`src/rtl/control_sequencer_if.sv`:
```
// Control bus between the SAP-1 sequencer and the datapath blocks it steers.
interface control_sequencer_if;
    logic [3:0] ir_op;
    logic [5:0] t_state;
    logic       Cp;
    logic       Ep;
    logic       Lm;
    logic       CE;
    logic       Li;
    logic       Ei;
    logic       La;
    logic       Ea;
    logic       Su;
    logic       Eu;
    logic       Lb;
    logic       Lo;
    logic       halted;
    logic       instr_done;

    modport master (
        input  ir_op,
        output t_state, Cp, Ep, Lm, CE, Li, Ei, La, Ea, Su, Eu, Lb, Lo, halted, instr_done
    );

    modport slave (
        output ir_op,
        input  t_state, Cp, Ep, Lm, CE, Li, Ei, La, Ea, Su, Eu, Lb, Lo, halted, instr_done
    );
endinterface

```
`src/rtl/control_sequencer.sv`:
```
// SAP-1 controller-sequencer: T1..T6 ring plus absorbing HALT, with a
// combinational control-word decode of the current T-state and opcode.
module control_sequencer #(
    parameter logic [3:0] OP_LDA = 4'b0000,
    parameter logic [3:0] OP_ADD = 4'b0001,
    parameter logic [3:0] OP_SUB = 4'b0010,
    parameter logic [3:0] OP_OUT = 4'b1110,
    parameter logic [3:0] OP_HLT = 4'b1111
) (
    input logic                 clk,
    input logic                 rst,
    control_sequencer_if.master bus
);

    typedef enum logic [2:0] {
        ST_T1   = 3'd0,
        ST_T2   = 3'd1,
        ST_T3   = 3'd2,
        ST_T4   = 3'd3,
        ST_T5   = 3'd4,
        ST_T6   = 3'd5,
        ST_HALT = 3'd6
    } state_t;

    typedef struct packed {
        logic cp;
        logic ep;
        logic lm;
        logic ce;
        logic li;
        logic ei;
        logic la;
        logic ea;
        logic su;
        logic eu;
        logic lb;
        logic lo;
    } ctrl_t;

    state_t     state_r;
    state_t     state_next_s;
    ctrl_t      ctrl_s;
    ctrl_t      ctrl_out_s;
    logic [5:0] t_state_s;
    logic       halted_s;
    logic       done_s;

    // State register; reset forces T1 without waiting for a clock edge.
    always_ff @(posedge clk or negedge rst) begin
        if (!rst) begin
            state_r <= ST_T1;
        end else begin
            state_r <= state_next_s;
        end
    end

    // Next-state and control-word decode.
    always_comb begin
        state_next_s = state_r;
        ctrl_s       = '0;
        t_state_s    = 6'b000000;
        case (state_r)
            ST_T1: begin
                state_next_s = ST_T2;
                t_state_s    = 6'b000001;
                ctrl_s.ep    = 1'b1;
                ctrl_s.lm    = 1'b1;
            end
            ST_T2: begin
                state_next_s = ST_T3;
                t_state_s    = 6'b000010;
                ctrl_s.cp    = 1'b1;
            end
            ST_T3: begin
                state_next_s = ST_T4;
                t_state_s    = 6'b000100;
                ctrl_s.ce    = 1'b1;
                ctrl_s.li    = 1'b1;
            end
            ST_T4: begin
                t_state_s = 6'b001000;
                if (bus.ir_op == OP_HLT) begin
                    state_next_s = ST_HALT;
                end else begin
                    state_next_s = ST_T5;
                end
                case (bus.ir_op)
                    OP_LDA, OP_ADD, OP_SUB: begin
                        ctrl_s.ei = 1'b1;
                        ctrl_s.lm = 1'b1;
                    end
                    OP_OUT: begin
                        ctrl_s.ea = 1'b1;
                        ctrl_s.lo = 1'b1;
                    end
                    default: ctrl_s = '0;
                endcase
            end
            ST_T5: begin
                state_next_s = ST_T6;
                t_state_s    = 6'b010000;
                case (bus.ir_op)
                    OP_LDA: begin
                        ctrl_s.ce = 1'b1;
                        ctrl_s.la = 1'b1;
                    end
                    OP_ADD, OP_SUB: begin
                        ctrl_s.ce = 1'b1;
                        ctrl_s.lb = 1'b1;
                    end
                    default: ctrl_s = '0;
                endcase
            end
            ST_T6: begin
                state_next_s = ST_T1;
                t_state_s    = 6'b100000;
                case (bus.ir_op)
                    OP_ADD: begin
                        ctrl_s.eu = 1'b1;
                        ctrl_s.la = 1'b1;
                    end
                    OP_SUB: begin
                        ctrl_s.su = 1'b1;
                        ctrl_s.eu = 1'b1;
                        ctrl_s.la = 1'b1;
                    end
                    default: ctrl_s = '0;
                endcase
            end
            ST_HALT: begin
                state_next_s = ST_HALT;
            end
            default: begin
                state_next_s = ST_T1;
            end
        endcase
    end

    // Hold every strobe low while reset is asserted, even though the ring already reads T1.
    always_comb begin
        if (rst) begin
            ctrl_out_s = ctrl_s;
            halted_s   = (state_r == ST_HALT);
            done_s     = (state_r == ST_T6);
        end else begin
            ctrl_out_s = '0;
            halted_s   = 1'b0;
            done_s     = 1'b0;
        end
    end

    assign bus.t_state    = t_state_s;
    assign bus.Cp         = ctrl_out_s.cp;
    assign bus.Ep         = ctrl_out_s.ep;
    assign bus.Lm         = ctrl_out_s.lm;
    assign bus.CE         = ctrl_out_s.ce;
    assign bus.Li         = ctrl_out_s.li;
    assign bus.Ei         = ctrl_out_s.ei;
    assign bus.La         = ctrl_out_s.la;
    assign bus.Ea         = ctrl_out_s.ea;
    assign bus.Su         = ctrl_out_s.su;
    assign bus.Eu         = ctrl_out_s.eu;
    assign bus.Lb         = ctrl_out_s.lb;
    assign bus.Lo         = ctrl_out_s.lo;
    assign bus.halted     = halted_s;
    assign bus.instr_done = done_s;

endmodule
```
`src/flat_wrapper.sv`:
```
// flat-port wrapper written by rule: the top's interface ports become plain ports
module control_sequencer_flat 
#(
    parameter logic [3:0] OP_LDA = 4'b0000,
    parameter logic [3:0] OP_ADD = 4'b0001,
    parameter logic [3:0] OP_SUB = 4'b0010,
    parameter logic [3:0] OP_OUT = 4'b1110,
    parameter logic [3:0] OP_HLT = 4'b1111
)
  (clk, rst, bus_ir_op, bus_t_state, bus_Cp, bus_Ep, bus_Lm, bus_CE, bus_Li, bus_Ei, bus_La, bus_Ea, bus_Su, bus_Eu, bus_Lb, bus_Lo, bus_halted, bus_instr_done);
  control_sequencer_if bus_i ();
  input logic clk;
  input logic rst;
  input wire logic [$bits(bus_i.ir_op)-1:0] bus_ir_op;
  output wire logic [$bits(bus_i.t_state)-1:0] bus_t_state;
  output wire logic [$bits(bus_i.Cp)-1:0] bus_Cp;
  output wire logic [$bits(bus_i.Ep)-1:0] bus_Ep;
  output wire logic [$bits(bus_i.Lm)-1:0] bus_Lm;
  output wire logic [$bits(bus_i.CE)-1:0] bus_CE;
  output wire logic [$bits(bus_i.Li)-1:0] bus_Li;
  output wire logic [$bits(bus_i.Ei)-1:0] bus_Ei;
  output wire logic [$bits(bus_i.La)-1:0] bus_La;
  output wire logic [$bits(bus_i.Ea)-1:0] bus_Ea;
  output wire logic [$bits(bus_i.Su)-1:0] bus_Su;
  output wire logic [$bits(bus_i.Eu)-1:0] bus_Eu;
  output wire logic [$bits(bus_i.Lb)-1:0] bus_Lb;
  output wire logic [$bits(bus_i.Lo)-1:0] bus_Lo;
  output wire logic [$bits(bus_i.halted)-1:0] bus_halted;
  output wire logic [$bits(bus_i.instr_done)-1:0] bus_instr_done;
  assign bus_i.ir_op = bus_ir_op;
  assign bus_t_state = bus_i.t_state;
  assign bus_Cp = bus_i.Cp;
  assign bus_Ep = bus_i.Ep;
  assign bus_Lm = bus_i.Lm;
  assign bus_CE = bus_i.CE;
  assign bus_Li = bus_i.Li;
  assign bus_Ei = bus_i.Ei;
  assign bus_La = bus_i.La;
  assign bus_Ea = bus_i.Ea;
  assign bus_Su = bus_i.Su;
  assign bus_Eu = bus_i.Eu;
  assign bus_Lb = bus_i.Lb;
  assign bus_Lo = bus_i.Lo;
  assign bus_halted = bus_i.halted;
  assign bus_instr_done = bus_i.instr_done;
  control_sequencer #(.OP_LDA(OP_LDA), .OP_ADD(OP_ADD), .OP_SUB(OP_SUB), .OP_OUT(OP_OUT), .OP_HLT(OP_HLT)) u_core (.clk(clk), .rst(rst), .bus(bus_i));
endmodule
```
`config.mk`:
```
export PLATFORM = ihp-sg13g2
export DESIGN_NAME = control_sequencer_flat
export DESIGN_NICKNAME = d
export VERILOG_FILES = /design/src/rtl/control_sequencer_if.sv /design/src/rtl/control_sequencer.sv /design/src/flat_wrapper.sv
export SDC_FILE = /design/constraint.sdc
export NUM_CORES = 1
export LEC_CHECK = 0
export BUFFER_PORTS_ARGS = -buffer_cell sg13g2_buf_2
export CAP_MARGIN = 20
export CORE_AREA = 20 20 83 86
export CTS_CLUSTER_SIZE = 8
export DETAILED_ROUTE_END_ITERATION = 8
export DIE_AREA = 0 0 103 106
export PLACE_DENSITY = 0.36
export SLEW_MARGIN = 40
export SYNTH_ARGS = -nofsm -noshare
export SYNTH_HDL_FRONTEND = slang
export SYNTH_SLANG_ARGS = --single-unit
export TNS_END_PERCENT = 50
```
`constraint.sdc`:
```
create_clock -name clk -period 1.15 [get_ports clk]
set_clock_uncertainty 0.05 [all_clocks]
set_input_delay 0.23 -clock clk [delete_from_list [all_inputs] [get_ports clk]]
set_output_delay 0.23 -clock clk [all_outputs]
set_load 0.05 [all_outputs]
```
==> results.md, run 1 <==
- Share of layout cells above drive strength 1: 51.5%
- CTS Hold Bufs: 0
- TritonCTS clock tree: built
- Final WS setup: 0.00151 ns
- P_leak: 164 nW
- Biggest regs: u_core.state_r: 3 flops
- Maximum VDD drop: 4.16 mV
- First-pass GRT wire length: 3190 um
- Pins over their fanout limit: 0
- Logic pwr share: 71.1%
- IO buf count: 25
- Pwr Density: 979 mW/mm^2
- Setup crit start: bus_ir_op[1]
- Initial antenna violation count: 0
- Worst-skew pair later-pin latency: 0.13 ns
- Clock power share: 6.7%
- Hpwl dp: 1740 um
- Overall Global Routing Usage: 2.70%
- Post-Syn Area: 671 sq um
- Area Growth Syn to Fin: 96.2%
- Pre-CTS WS: 0.0306 ns
- FMAX: 871 MHz
- Worst path slowest cell: nor4_2
- Number of max-cap violations: 0
- DRC viols: 0
- Critical-path cell list: buf_4 -> buf_2 -> nand2b_1 -> nor4_2 -> buf_8
- I/O pins: 26
- Reg with most FFs: u_core.state_r
- Tmin final: ~1.1 ns
- Worst Reg-to-Reg Cells: 4
- Via-per-instance ratio: approximately 4.7
- Vias: 480
- N_taps: 0
- Seq/Total Area, Yosys: about 22%
- Hold Vio Cnt, Final: 0
- Setup crit end kind: output port
- Total Wirelength: 2250 um
- Diodes inserted: 0
- Reg2reg end: u_core.state_r[1]
- Max-slew violation count: 0
- WP data arrival: slightly below 0.9 ns
- DRT iter0 DRCs: 19
- Status: finished clean
- TritonCTS buffer count: 3
- Sw frac: between 40% and 50%
- Fin cells: roughly 100
- Origin of the critical flop-to-flop path: u_core.state_r[1]
- Std-Cell Rows: 16
- Data required, critical path: 0.87 ns
- Critical Path End: bus_Lo
- Hold crit path type: reg2reg
- WP buf/inv: 3
- Seq pwr share: between 20 and 25%
- Largest net degree at the start of global routing: 9
- Startpoint Class: input port
- Post-Route Setup TNS: 0 ns
- Die Ht: 106 um
- Worst Path Class, Setup: in2out
- Detailed Routing Iterations Pass 1: 3
- Final Hold Slack: 0.258 ns
- Vias in the first global route: 497
- WL/cell: between 20 and 25 um
- Nets: 110
- CP Depth: 5
- CP peak stage delay: roughly 0.23 ns
- Die area: roughly 0.011 sq mm
- CP max FO: 6
- Clock sink count: 3
- Antenna Nets Post-Route: 0
- RSZ-0062 raised after global routing: yes
- Cell Int Power: approximately 0.00068 W
- Initial cell density of the core: 17.8%
- DP Cell Count: 86
- Total grt overflow: 0
- Cell count after synthesis: 54
- Yosys warning count: 1
- CTS Buffer Depth: 2
- Least-Margin Pin Slew: 0.218 ns
- Final Cycle Share: 99.9%
- Slew margin rel.: roughly nine tenths
- Top cell family by delay on the critical path: simple AND/OR/NAND/NOR gates
- Gp weighted congestion: 0.525
- # H-tree levels: 1
- FF-to-FF setup slack: 0.39 ns
- Final Setup Violations: 0
- Sw power: around 0.00061 W
- Syn Area/Cell: between 10 and 15 sq um
- FF+latch count, synth: 3
- Post-synth cell types: 21
- Syn_nets: 60
- Max FFs per register: 3
- DIE WIDTH: 103 um
- Core box area: about 0.0038 sq mm
- CTS root buf: buf_2
- Clock-pin slew on the worst setup and hold paths: 0.03 ns
[stage by stage]
| stage | util [%] | area [sq um] | power [W] |
|---|---|---|---|
| 5_1_grt | 34.9 | 1320 | 0.00137 |
| 6_report | 34.9 | 1320 | 0.00129 |
| 4_1_cts | 26.0 | 982 | 0.00106 |
| 2_1_floorplan | - | 693 | 0.000810 |
| 3_5_place_dp | 24.5 | 925 | 0.000958 |
| 3_3_place_gp | 24.5 | 925 | 0.000961 |
[cells in the mapped netlist]
master / n / area [sq um]
nor2_1: 13 / 94.3
a21oi_1: 5 / 45.4
nand2b_1: 5 / 45.4
nand2_1: 4 / 29.0
nand4_1: 4 / 43.5
dfrbpq_1: 3 / 147
buf_8: 2 / 47.2
mux2_1: 2 / 36.3
nand2_2: 2 / 21.8
nor3_2: 2 / 32.7
xor2_1: 2 / 29.0
buf_1: 1 / 7.26
buf_4: 1 / 14.5
inv_1: 1 / 5.44
nand2b_2: 1 / 14.5
nand3_1: 1 / 9.07
nor2_2: 1 / 10.9
nor3_1: 1 / 9.07
nor4_1: 1 / 10.9
o21ai_1: 1 / 9.07
or2_1: 1 / 9.07
[cell usage in the layout (no fill, tap or decap)]
cell and instances:
buf_8 12, buf_2 13, nand2_2 2, nand2b_1 4, nor4_2 1, mux2_1 2, nor3_1 1, inv_1 1
a21oi_1 3, nand3_1 1, xor2_1 2, nand2b_2 2, nor2_1 7, nand2_1 4, buf_4 7, dfrbpq_2 3
or2_2 1, nor3_2 2, inv_4 1, a21oi_2 2, buf_1 20, nor2_2 7, o21ai_1 1, nand4_1 4
[power by group through the flow]
stage | Sequential [W] | Clock, W | Combinational, W
2_1_floorplan | 0.000241 | 0 | 0.000569
3_3_place_gp | 0.000288 | 0 | 0.000673
3_5_place_dp | 0.000288 | 0 | 0.000670
4_1_cts | 0.000288 | 0.0000896 | 0.000678
6_report | 0.000287 | 0.0000865 | 0.000917
5_1_grt | 0.000293 | 0.000101 | 0.000974
[layer usage]
layer	wire [um]	vias to the layer above	track usage, %
Metal3	890	0	4.08
Metal2	1350	198	7.17
Metal1	-	282	-
Metal5	0	-	0
Metal4	0	0	0
[final cells by class]
| type | count | area (sq um) |
|---|---|---|
| Clock inverter | 1 | 5.44 |
| Inverter | 1 | 10.9 |
| Timing Repair Buffer | 49 | 621 |
| Fill cell | 270 | 2460 |
| Clock buffer | 3 | 27.2 |
| Multi-Input combinational cell | 46 | 501 |
| Sequential cell | 3 | 152 |
[cell families after synthesis]
family / count (synthesis) / synth area share (%)
mux: 2 / 5.41
simple gates: 36 / 49.2
compound gates: 6 / 8.11
buf+inv: 5 / 11.1
xor+xnor: 2 / 4.32
flops: 3 / 21.9
[worst reg2reg max path: stages, from the launching register on]
cell and delay, ns:
dfrbpq_2 0.23, buf_1 0.10, buf_1 0.09, a21oi_1 0.07
mux2_1 0.11
[worst min path at each step]
stage,start,endpoint,slack (ns),cells after the start
6_report,u_core.state_r[0],u_core.state_r[0],0.26,1
5_1_grt,u_core.state_r[0],u_core.state_r[0],0.28,1
4_1_cts,u_core.state_r[0],u_core.state_r[0],0.26,1
3_5_place_dp,u_core.state_r[0],u_core.state_r[0],0.25,1
3_3_place_gp,u_core.state_r[0],u_core.state_r[0],0.25,1
2_1_floorplan,u_core.state_r[0],u_core.state_r[0],0.27,2
[timing repair]
action	CTS	global route
pin swaps	0	7
setup buffers	0	13
hold endpoints to repair	0	0
gates resized for setup	5	41
setup endpoints to repair	10	19
(Power assumes the default switching activity.)
==> inputs of run 2 (changes only) <==
--- a/config.mk
+++ b/config.mk
@@ -5,13 +5,14 @@
 export SDC_FILE = /design/constraint.sdc
 export NUM_CORES = 1
 export LEC_CHECK = 0
+export ABC_AREA = 1
 export BUFFER_PORTS_ARGS = -buffer_cell sg13g2_buf_2
 export CAP_MARGIN = 20
 export CORE_AREA = 20 20 83 86
 export CTS_CLUSTER_SIZE = 8
 export DETAILED_ROUTE_END_ITERATION = 8
 export DIE_AREA = 0 0 103 106
-export PLACE_DENSITY = 0.36
+export PLACE_DENSITY = 0.35
 export SLEW_MARGIN = 40
 export SYNTH_ARGS = -nofsm -noshare
 export SYNTH_HDL_FRONTEND = slang
==> constraint.sdc (replaced) <==
create_clock -name clk -period 1 [get_ports clk]
set_clock_uncertainty 0.05 [all_clocks]
set_input_delay 0.2 -clock clk [delete_from_list [all_inputs] [get_ports clk]]
set_output_delay 0.2 -clock clk [all_outputs]
set_load 0.05 [all_outputs]
==> run 2 against run 1 <==
  * The run now ends with negative setup slack unresolved
  * Final area increased by 16%
  * Non-clock buffer count increased by 7
  * Highest routed layer unchanged
  * Critical path type is now reg2out
  * Flip-flop and latch count unchanged
  * Sequential share of layout area shrank 1.6 points
==> results.md, run 2 <==
- Antenna Nets Post-Route: 0 (unchanged)
- CP peak stage delay: 0.21 ns (-0.02 ns)
- TritonCTS clock tree: built
- Final Cycle Share: 111%
- WP buf/inv: 2 (-1)
- Critical-path cell list: nand3_1 -> nor4_2 -> buf_2 -> buf_8
- Maximum VDD drop: 3.64 mV (-13%)
- # H-tree levels: 1 (unchanged)
- DP Area: 0.00107 sq mm (+15%)
- Number of max-cap violations: 0 (unchanged)
- Hold crit path type: reg2reg
- Core box area: 0.00377 sq mm (unchanged)
- CP max FO: 5 (-1)
- Initial antenna violation count: 0 (unchanged)
- I/O pins: 26 (unchanged)
- Worst Path Class, Setup: reg2out
- Diodes inserted: 0 (unchanged)
- Syn_nets: 65 (+8.3%)
- Largest net degree at the start of global routing: 7 (-2)
- Count leader, synth: nand2_1
- RSZ-0062 raised after global routing: yes
- Share of layout cells above drive strength 1: 63.8% (+12 points)
- Post-synth cell types: 15 (-29%)
- Data required, critical path: 0.75 ns (-0.12 ns)
- Initial cell density of the core: 16.0% (-1.8 points)
- Synth cell count leaders: nand2_1, inv_1, nor3_1
- Syn Area/Cell: 10.2 sq um (-18%)
- Most frequent cells in the layout: buf_8, buf_1, buf_2
- DRC viols: 0 (unchanged)
- CTS Buffer Depth: 2 (unchanged)
- FMAX: 897 MHz
- Std-Cell Rows: 16 (unchanged)
- Final Hold Slack: 0.307 ns (+0.0487 ns)
- WL/cell: 19.1 um (-12%)
- Area Growth Syn to Fin: 154%
- First-pass GRT wire length: 3450 um (+8.1%)
- Gp weighted congestion: 0.515 (-1.9%)
- Worst-skew pair later-pin latency: 0.14 ns (about the same)
- Via-per-instance ratio: 4.35 (-6.6%)
- Top sig layer: Metal3
- Worst Reg-to-Reg Cells: 6 (+2)
- Clock-pin slew on the worst setup and hold paths: 0.03 ns (about the same)
- Die area: 0.0109 sq mm (unchanged)
- Setup crit end kind: output port
- Slew margin rel.: 93.3% (+2.0 points)
- Post-Syn Area: 602 sq um (-10%)
- Post-Route Setup TNS: -1.28 ns (-1.28 ns)
- Commonest non-fill, non-tap cell in the layout: buf_8
- Top cell family by delay on the critical path: simple AND/OR/NAND/NOR gates
- IO buf count: 25 (unchanged)
- Synth Flop Type: dfrbpq_1
- Worst path slowest cell: dfrbpq_2
- Vias in the first global route: 546 (+9.9%)
- Hold Vio Cnt, Final: 0 (unchanged)
- Pre-CTS WS: -0.0768 ns (-0.107 ns)
- Failing checks: negative setup slack
- Total Wirelength: 2220 um (-1.3%)
- WP data arrival: 0.86 ns (about the same)
- Startpoint Class: flip-flop
- Area leader, netlist: dfrbpq_1
- Max-slew violation count: 0 (unchanged)
- Hpwl dp: 1820 um (+4.4%)
- Nets: 123 (+12%)
- Detailed Routing Iterations Pass 1: 3 (unchanged)
- Total grt overflow: 0 (unchanged)
- Metal3 wire len: 1010 um (+13%)
- Reg with most FFs: u_core.state_r
- WL Metal2: 1210 um (-11%)
- Status: finished with violations
- Area share of the largest cell type after synthesis: 24.4% (+2.5 points)
- Metal4 Wirelength: 0 um (unchanged)
- Biggest regs: u_core.state_r: 3 flops
- Vias: 505 (+5.2%)
- P_leak: 158 nW (-3.5%)
- Final Setup Violations: 17 (+17)
- Least-Margin Pin Slew: 0.167 ns (-0.0509 ns)
- Hold Path Depth: 2 (+1)
- Largest cells by area after synthesis: dfrbpq_1, nand2_1, inv_1
- Overall Global Routing Usage: 3.02% (+0.32 points)
- DRT iter0 DRCs: 17 (-2)
- Final WS setup: -0.115 ns (-0.116 ns)
- TritonCTS buffer count: 3 (unchanged)
- Design area: 0.00153 sq mm (+16%)
- FF+latch count, synth: 3 (unchanged)
- Tmin final: 1.11 ns
- Yosys warning count: 1 (unchanged)
- Clock sink count: 3 (unchanged)
- Cell count after synthesis: 59 (+9.3%)
- Pwr Density: 1060 mW/mm^2 (+8.4%)
- CP Depth: 4 (-1)
- CTS root buf: buf_2
- Pins over their fanout limit: 0 (unchanged)
- Seq/Total Area, Yosys: 24.4% (+2.5 points)
- Max FFs per register: 3 (unchanged)
- N_taps: 0 (unchanged)
- DIE WIDTH: 103 um (unchanged)
- Die Ht: 106 um (unchanged)
## run 2: worst paths after layout
path / start / to / slack, ns
worst min-delay path: u_core.state_r[0] / u_core.state_r[0] / 0.31
worst max register to register: u_core.state_r[1] / u_core.state_r[1] / 0.14
worst max-delay path: u_core.state_r[1] / bus_Ea / -0.11
max in group asynchronous: rst / u_core.state_r[0] / 0.50
worst min register to register: u_core.state_r[0] / u_core.state_r[0] / 0.31
min in group asynchronous: rst / u_core.state_r[1] / 0.37
## run 2: cell type report
type                       count  area [sq um]
multi-input combinational     40           448
fill                         249          2240
timing repair buffer          56           787
clock buffer                   3          27.2
sequential                     3           152
inverter                      13           111
clock inverter                 1          5.44
## run 2: worst min-delay path, delay by kind of cell (launching register included)
family	cells	cell delay, ns
flip-flops	1	0.20
buffers and inverters	1	0.09
AO/OA/AOI/OAI	1	0.03
## run 2: timing repair
| item | 4_1_cts | 5_1_grt |
|---|---|---|
| endpoints found under the setup margin | 20 | 20 |
| setup buffers | 2 | 4 |
| resized for setup | 46 | 20 |
| pin swaps | 8 | 10 |
| hold buffers | 0 | 0 |
## run 2: report_power, final
group          internal (W)  total, W  switching (W)
combinational      0.000584   0.00123       0.000644
sequential         0.000253  0.000296      0.0000430
clock             0.0000615  0.000102      0.0000409
## run 2: cell families after synthesis
kind of cell,synth area share [%]
DFF,24.4
AOI/OAI and AO/OA,4.52
and+or+nand+nor,49.4
buffers and inverters,21.7
## run 2: per-layer routing
layer,vias to the layer above,track usage [%]
Metal5,-,0
Metal4,0,0
Metal3,0,4.94
Metal2,211,7.49
Metal1,294,-
## run 2: metrics by stage
stage          util [%]  power (W)  std cells
6_report           40.6    0.00163        116
5_1_grt            40.6    0.00172        116
4_1_cts            36.3    0.00148        112
3_5_place_dp       28.3    0.00114        106
3_3_place_gp       28.3    0.00114        106
2_1_floorplan         -   0.000867         59
==> inputs of run 3 (changes only) <==
--- a/config.mk
+++ b/config.mk
@@ -12,7 +12,7 @@
 export CTS_CLUSTER_SIZE = 8
 export DETAILED_ROUTE_END_ITERATION = 8
 export DIE_AREA = 0 0 103 106
-export PLACE_DENSITY = 0.35
+export PLACE_DENSITY = 0.34
 export SLEW_MARGIN = 40
 export SYNTH_ARGS = -nofsm -noshare
 export SYNTH_HDL_FRONTEND = slang
==> constraint.sdc (replaced) <==
create_clock -name clk -period 1.15 [get_ports clk]
set_clock_uncertainty 0.05 [all_clocks]
set_input_delay 0.23 -clock clk [delete_from_list [all_inputs] [get_ports clk]]
set_output_delay 0.23 -clock clk [all_outputs]
set_load 0.05 [all_outputs]
==> run 3 against run 2 <==
  * The flow now finishes without violations
  * Power decreased by 27%
  * Final area fell by 20%
  * Combinational power fell by 31%
  * Critical path depth increased by 1
  * Final cell count down 16%
  * Sequential share of layout area grew 2.5 points
  * Sequential power decreased by 16%
  * Die area unchanged
  * Critical endpoint unchanged
==> results.md, run 3 (same netlist as run 2, synthesis figures left out) <==
- CTS Buffer Depth: 2 (unchanged)
- Diodes inserted: 0 (unchanged)
- Final Cycle Share: 99.0%
- Most frequent cells in the layout: buf_2, buf_8, inv_1
- Vias in the first global route: 510 (-6.6%)
- Max-slew violation count: 0 (unchanged)
- Status: finished clean
- Origin of the critical flop-to-flop path: u_core.state_r[0]
- Max FFs per register: 3 (unchanged)
- Nets: 104 (-15%)
- Antenna Nets Post-Route: 0 (unchanged)
- WP buf/inv: 3 (+1)
- N_taps: 0 (unchanged)
- WP data arrival: 0.86 ns (about the same)
- Largest net degree at the start of global routing: 9 (+2)
- FF/Latch Area: 152 sq um (unchanged)
- Slew margin rel.: 91.2% (-2.1 points)
- Final Setup Violations: 0 (-17)
- DRT iter0 DRCs: 24 (+7)
- Reg with most FFs: u_core.state_r
- Top cell family by delay on the critical path: buffers and inverters
- IO buf count: 25 (unchanged)
- Clock sink count: 3 (unchanged)
- # H-tree levels: 1 (unchanged)
- Std-Cell Rows: 16 (unchanged)
- Critical Path End: bus_Ea
- Hold Vio Cnt, Final: 0 (unchanged)
- Fillers: 286 (+15%)
- First-pass GRT wire length: 3210 um (-6.9%)
- Multi-input gate area: 426 sq um (-4.9%)
- Via-per-instance ratio: 4.62 (+6.1%)
- Hpwl dp: 1710 um (-5.7%)
- Clock-pin slew on the worst setup and hold paths: 0.03 ns (about the same)
- Least-Margin Pin Slew: 0.220 ns (+0.0528 ns)
- FF-to-FF setup slack: 0.46 ns (+0.32 ns)
- CP max FO: 4 (-1)
- Detailed Routing Iterations Pass 1: 2 (-1)
- Area Growth Syn to Fin: 104%
- Gp weighted congestion: 0.526 (+2.2%)
- Reg2reg end: u_core.state_r[1]
- Total grt overflow: 0 (unchanged)
- RSZ-0062 raised after global routing: yes
- Pwr Density: 969 mW/mm^2 (-8.7%)
- Post-Route Setup TNS: 0 ns (+1.28 ns)
- Design Power: 0.00119 W (-27%)
- Vias: 448 (-11%)
- Hold crit path type: reg2reg
- Worst Reg-to-Reg Cells: 5 (-1)
- Number of max-cap violations: 0 (unchanged)
- Maximum VDD drop: 2.18 mV (-40%)
- Worst path slowest cell: dfrbpq_2
- Biggest regs: u_core.state_r: 3 flops
- Share of layout cells above drive strength 1: 61.9% (-1.9 points)
- Final Hold Slack: 0.292 ns (-0.0152 ns)
- Overall Global Routing Usage: 2.79% (-0.22 points)
- Setup crit start: u_core.state_r[2]
- CTS root buf: buf_2
- I/O pins: 26 (unchanged)
- Die Ht: 106 um (unchanged)
- FMAX: just under 900 MHz
- Die area: 0.0109 sq mm (unchanged)
- CP peak stage delay: 0.20 ns (about the same)
- DIE WIDTH: 103 um (unchanged)
- Setup crit end kind: output port
- Post-layout util: 32.5% (-8.1 points)
- Data required, critical path: 0.87 ns (+0.12 ns)
- DRC viols: 0 (unchanged)
- TritonCTS buffer count: 3 (unchanged)
- Tmin final: 1.14 ns
- Core box area: 0.00377 sq mm (unchanged)
- CTS Hold Bufs: 0 (unchanged)
- Initial cell density of the core: 16.0% (unchanged)
- Pins over their fanout limit: 0 (unchanged)
- CP Depth: 5 (+1)
- Startpoint Class: flip-flop
- WL/cell: 21.7 um (+14%)
- Worst Path Class, Setup: reg2out
- Initial antenna violation count: 0 (unchanged)
- Worst-skew pair later-pin latency: 0.14 ns (about the same)
- Commonest non-fill, non-tap cell in the layout: buf_2
- Critical-path cell list: inv_2 -> nand3_1 -> buf_4 -> nor4_2 -> buf_8
- Total Wirelength: 2100 um (-5.1%)
- TritonCTS clock tree: built
- P_leak: 166 nW (+5.4%)
==> run 3: cell type report <==
| class | count | area share (%) |
|---|---|---|
| inverters | 13 | 6.66 |
| flip-flops and latches | 3 | 12.4 |
| clock buffers | 3 | 2.22 |
| repair buffers | 37 | 43.5 |
| clock inverters | 1 | 0.444 |
| multi-input cells | 40 | 34.8 |
==> run 3: worst min path at each step <==
| stage | slack (ns) | cells after the start | start | end |
|---|---|---|---|---|
| after floorplan | 0.27 | 1 | u_core.state_r[2] | u_core.state_r[0] |
| after global placement | 0.32 | 3 | u_core.state_r[2] | u_core.state_r[2] |
| after detailed placement | 0.32 | 3 | u_core.state_r[2] | u_core.state_r[2] |
| after CTS | 0.30 | 2 | u_core.state_r[0] | u_core.state_r[0] |
| after global routing | 0.31 | 2 | u_core.state_r[0] | u_core.state_r[0] |
| final | 0.29 | 2 | u_core.state_r[0] | u_core.state_r[0] |
==> run 3: worst min-delay path: cells and delay by family (launching register included) <==
family / cells / cell delay, ns
DFF: 1 / 0.20
AOI/OAI and AO/OA: 1 / 0.03
buffers and inverters: 1 / 0.08
==> run 3: layer usage <==
metal	global-route usage, %	wire [um]
Metal2	6.99	1120
Metal3	4.54	978
Metal4	0	4
Metal5	0	0
==> run 3: power by group <==
group / switching [W] / internal [W]
clock network: 0.0000349 / 0.0000534
logic: 0.000503 / 0.000349
registers: 0.0000284 / 0.000220
total: 0.000567 / 0.000622
==> run 3: timing repair <==
action | CTS | global route
cloned | 0 | 0
pin swaps | 4 | 8
setup buffers | 0 | 5
setup endpoints to repair | 8 | 14
gates resized for setup | 22 | 20
==> run 3: per-stage QoR <==
| step | setup WS, ns | std cells | cell area, sq um |
|---|---|---|---|
| after global placement | 0.0452 | 88 | 902 |
| final | 0.0119 | 97 | 1230 |
| after CTS | -0.00578 | 92 | 1070 |
| after global routing | -0.0706 | 97 | 1230 |
| after floorplan | -0.249 | 59 | 659 |
| after detailed placement | 0.0328 | 88 | 902 |
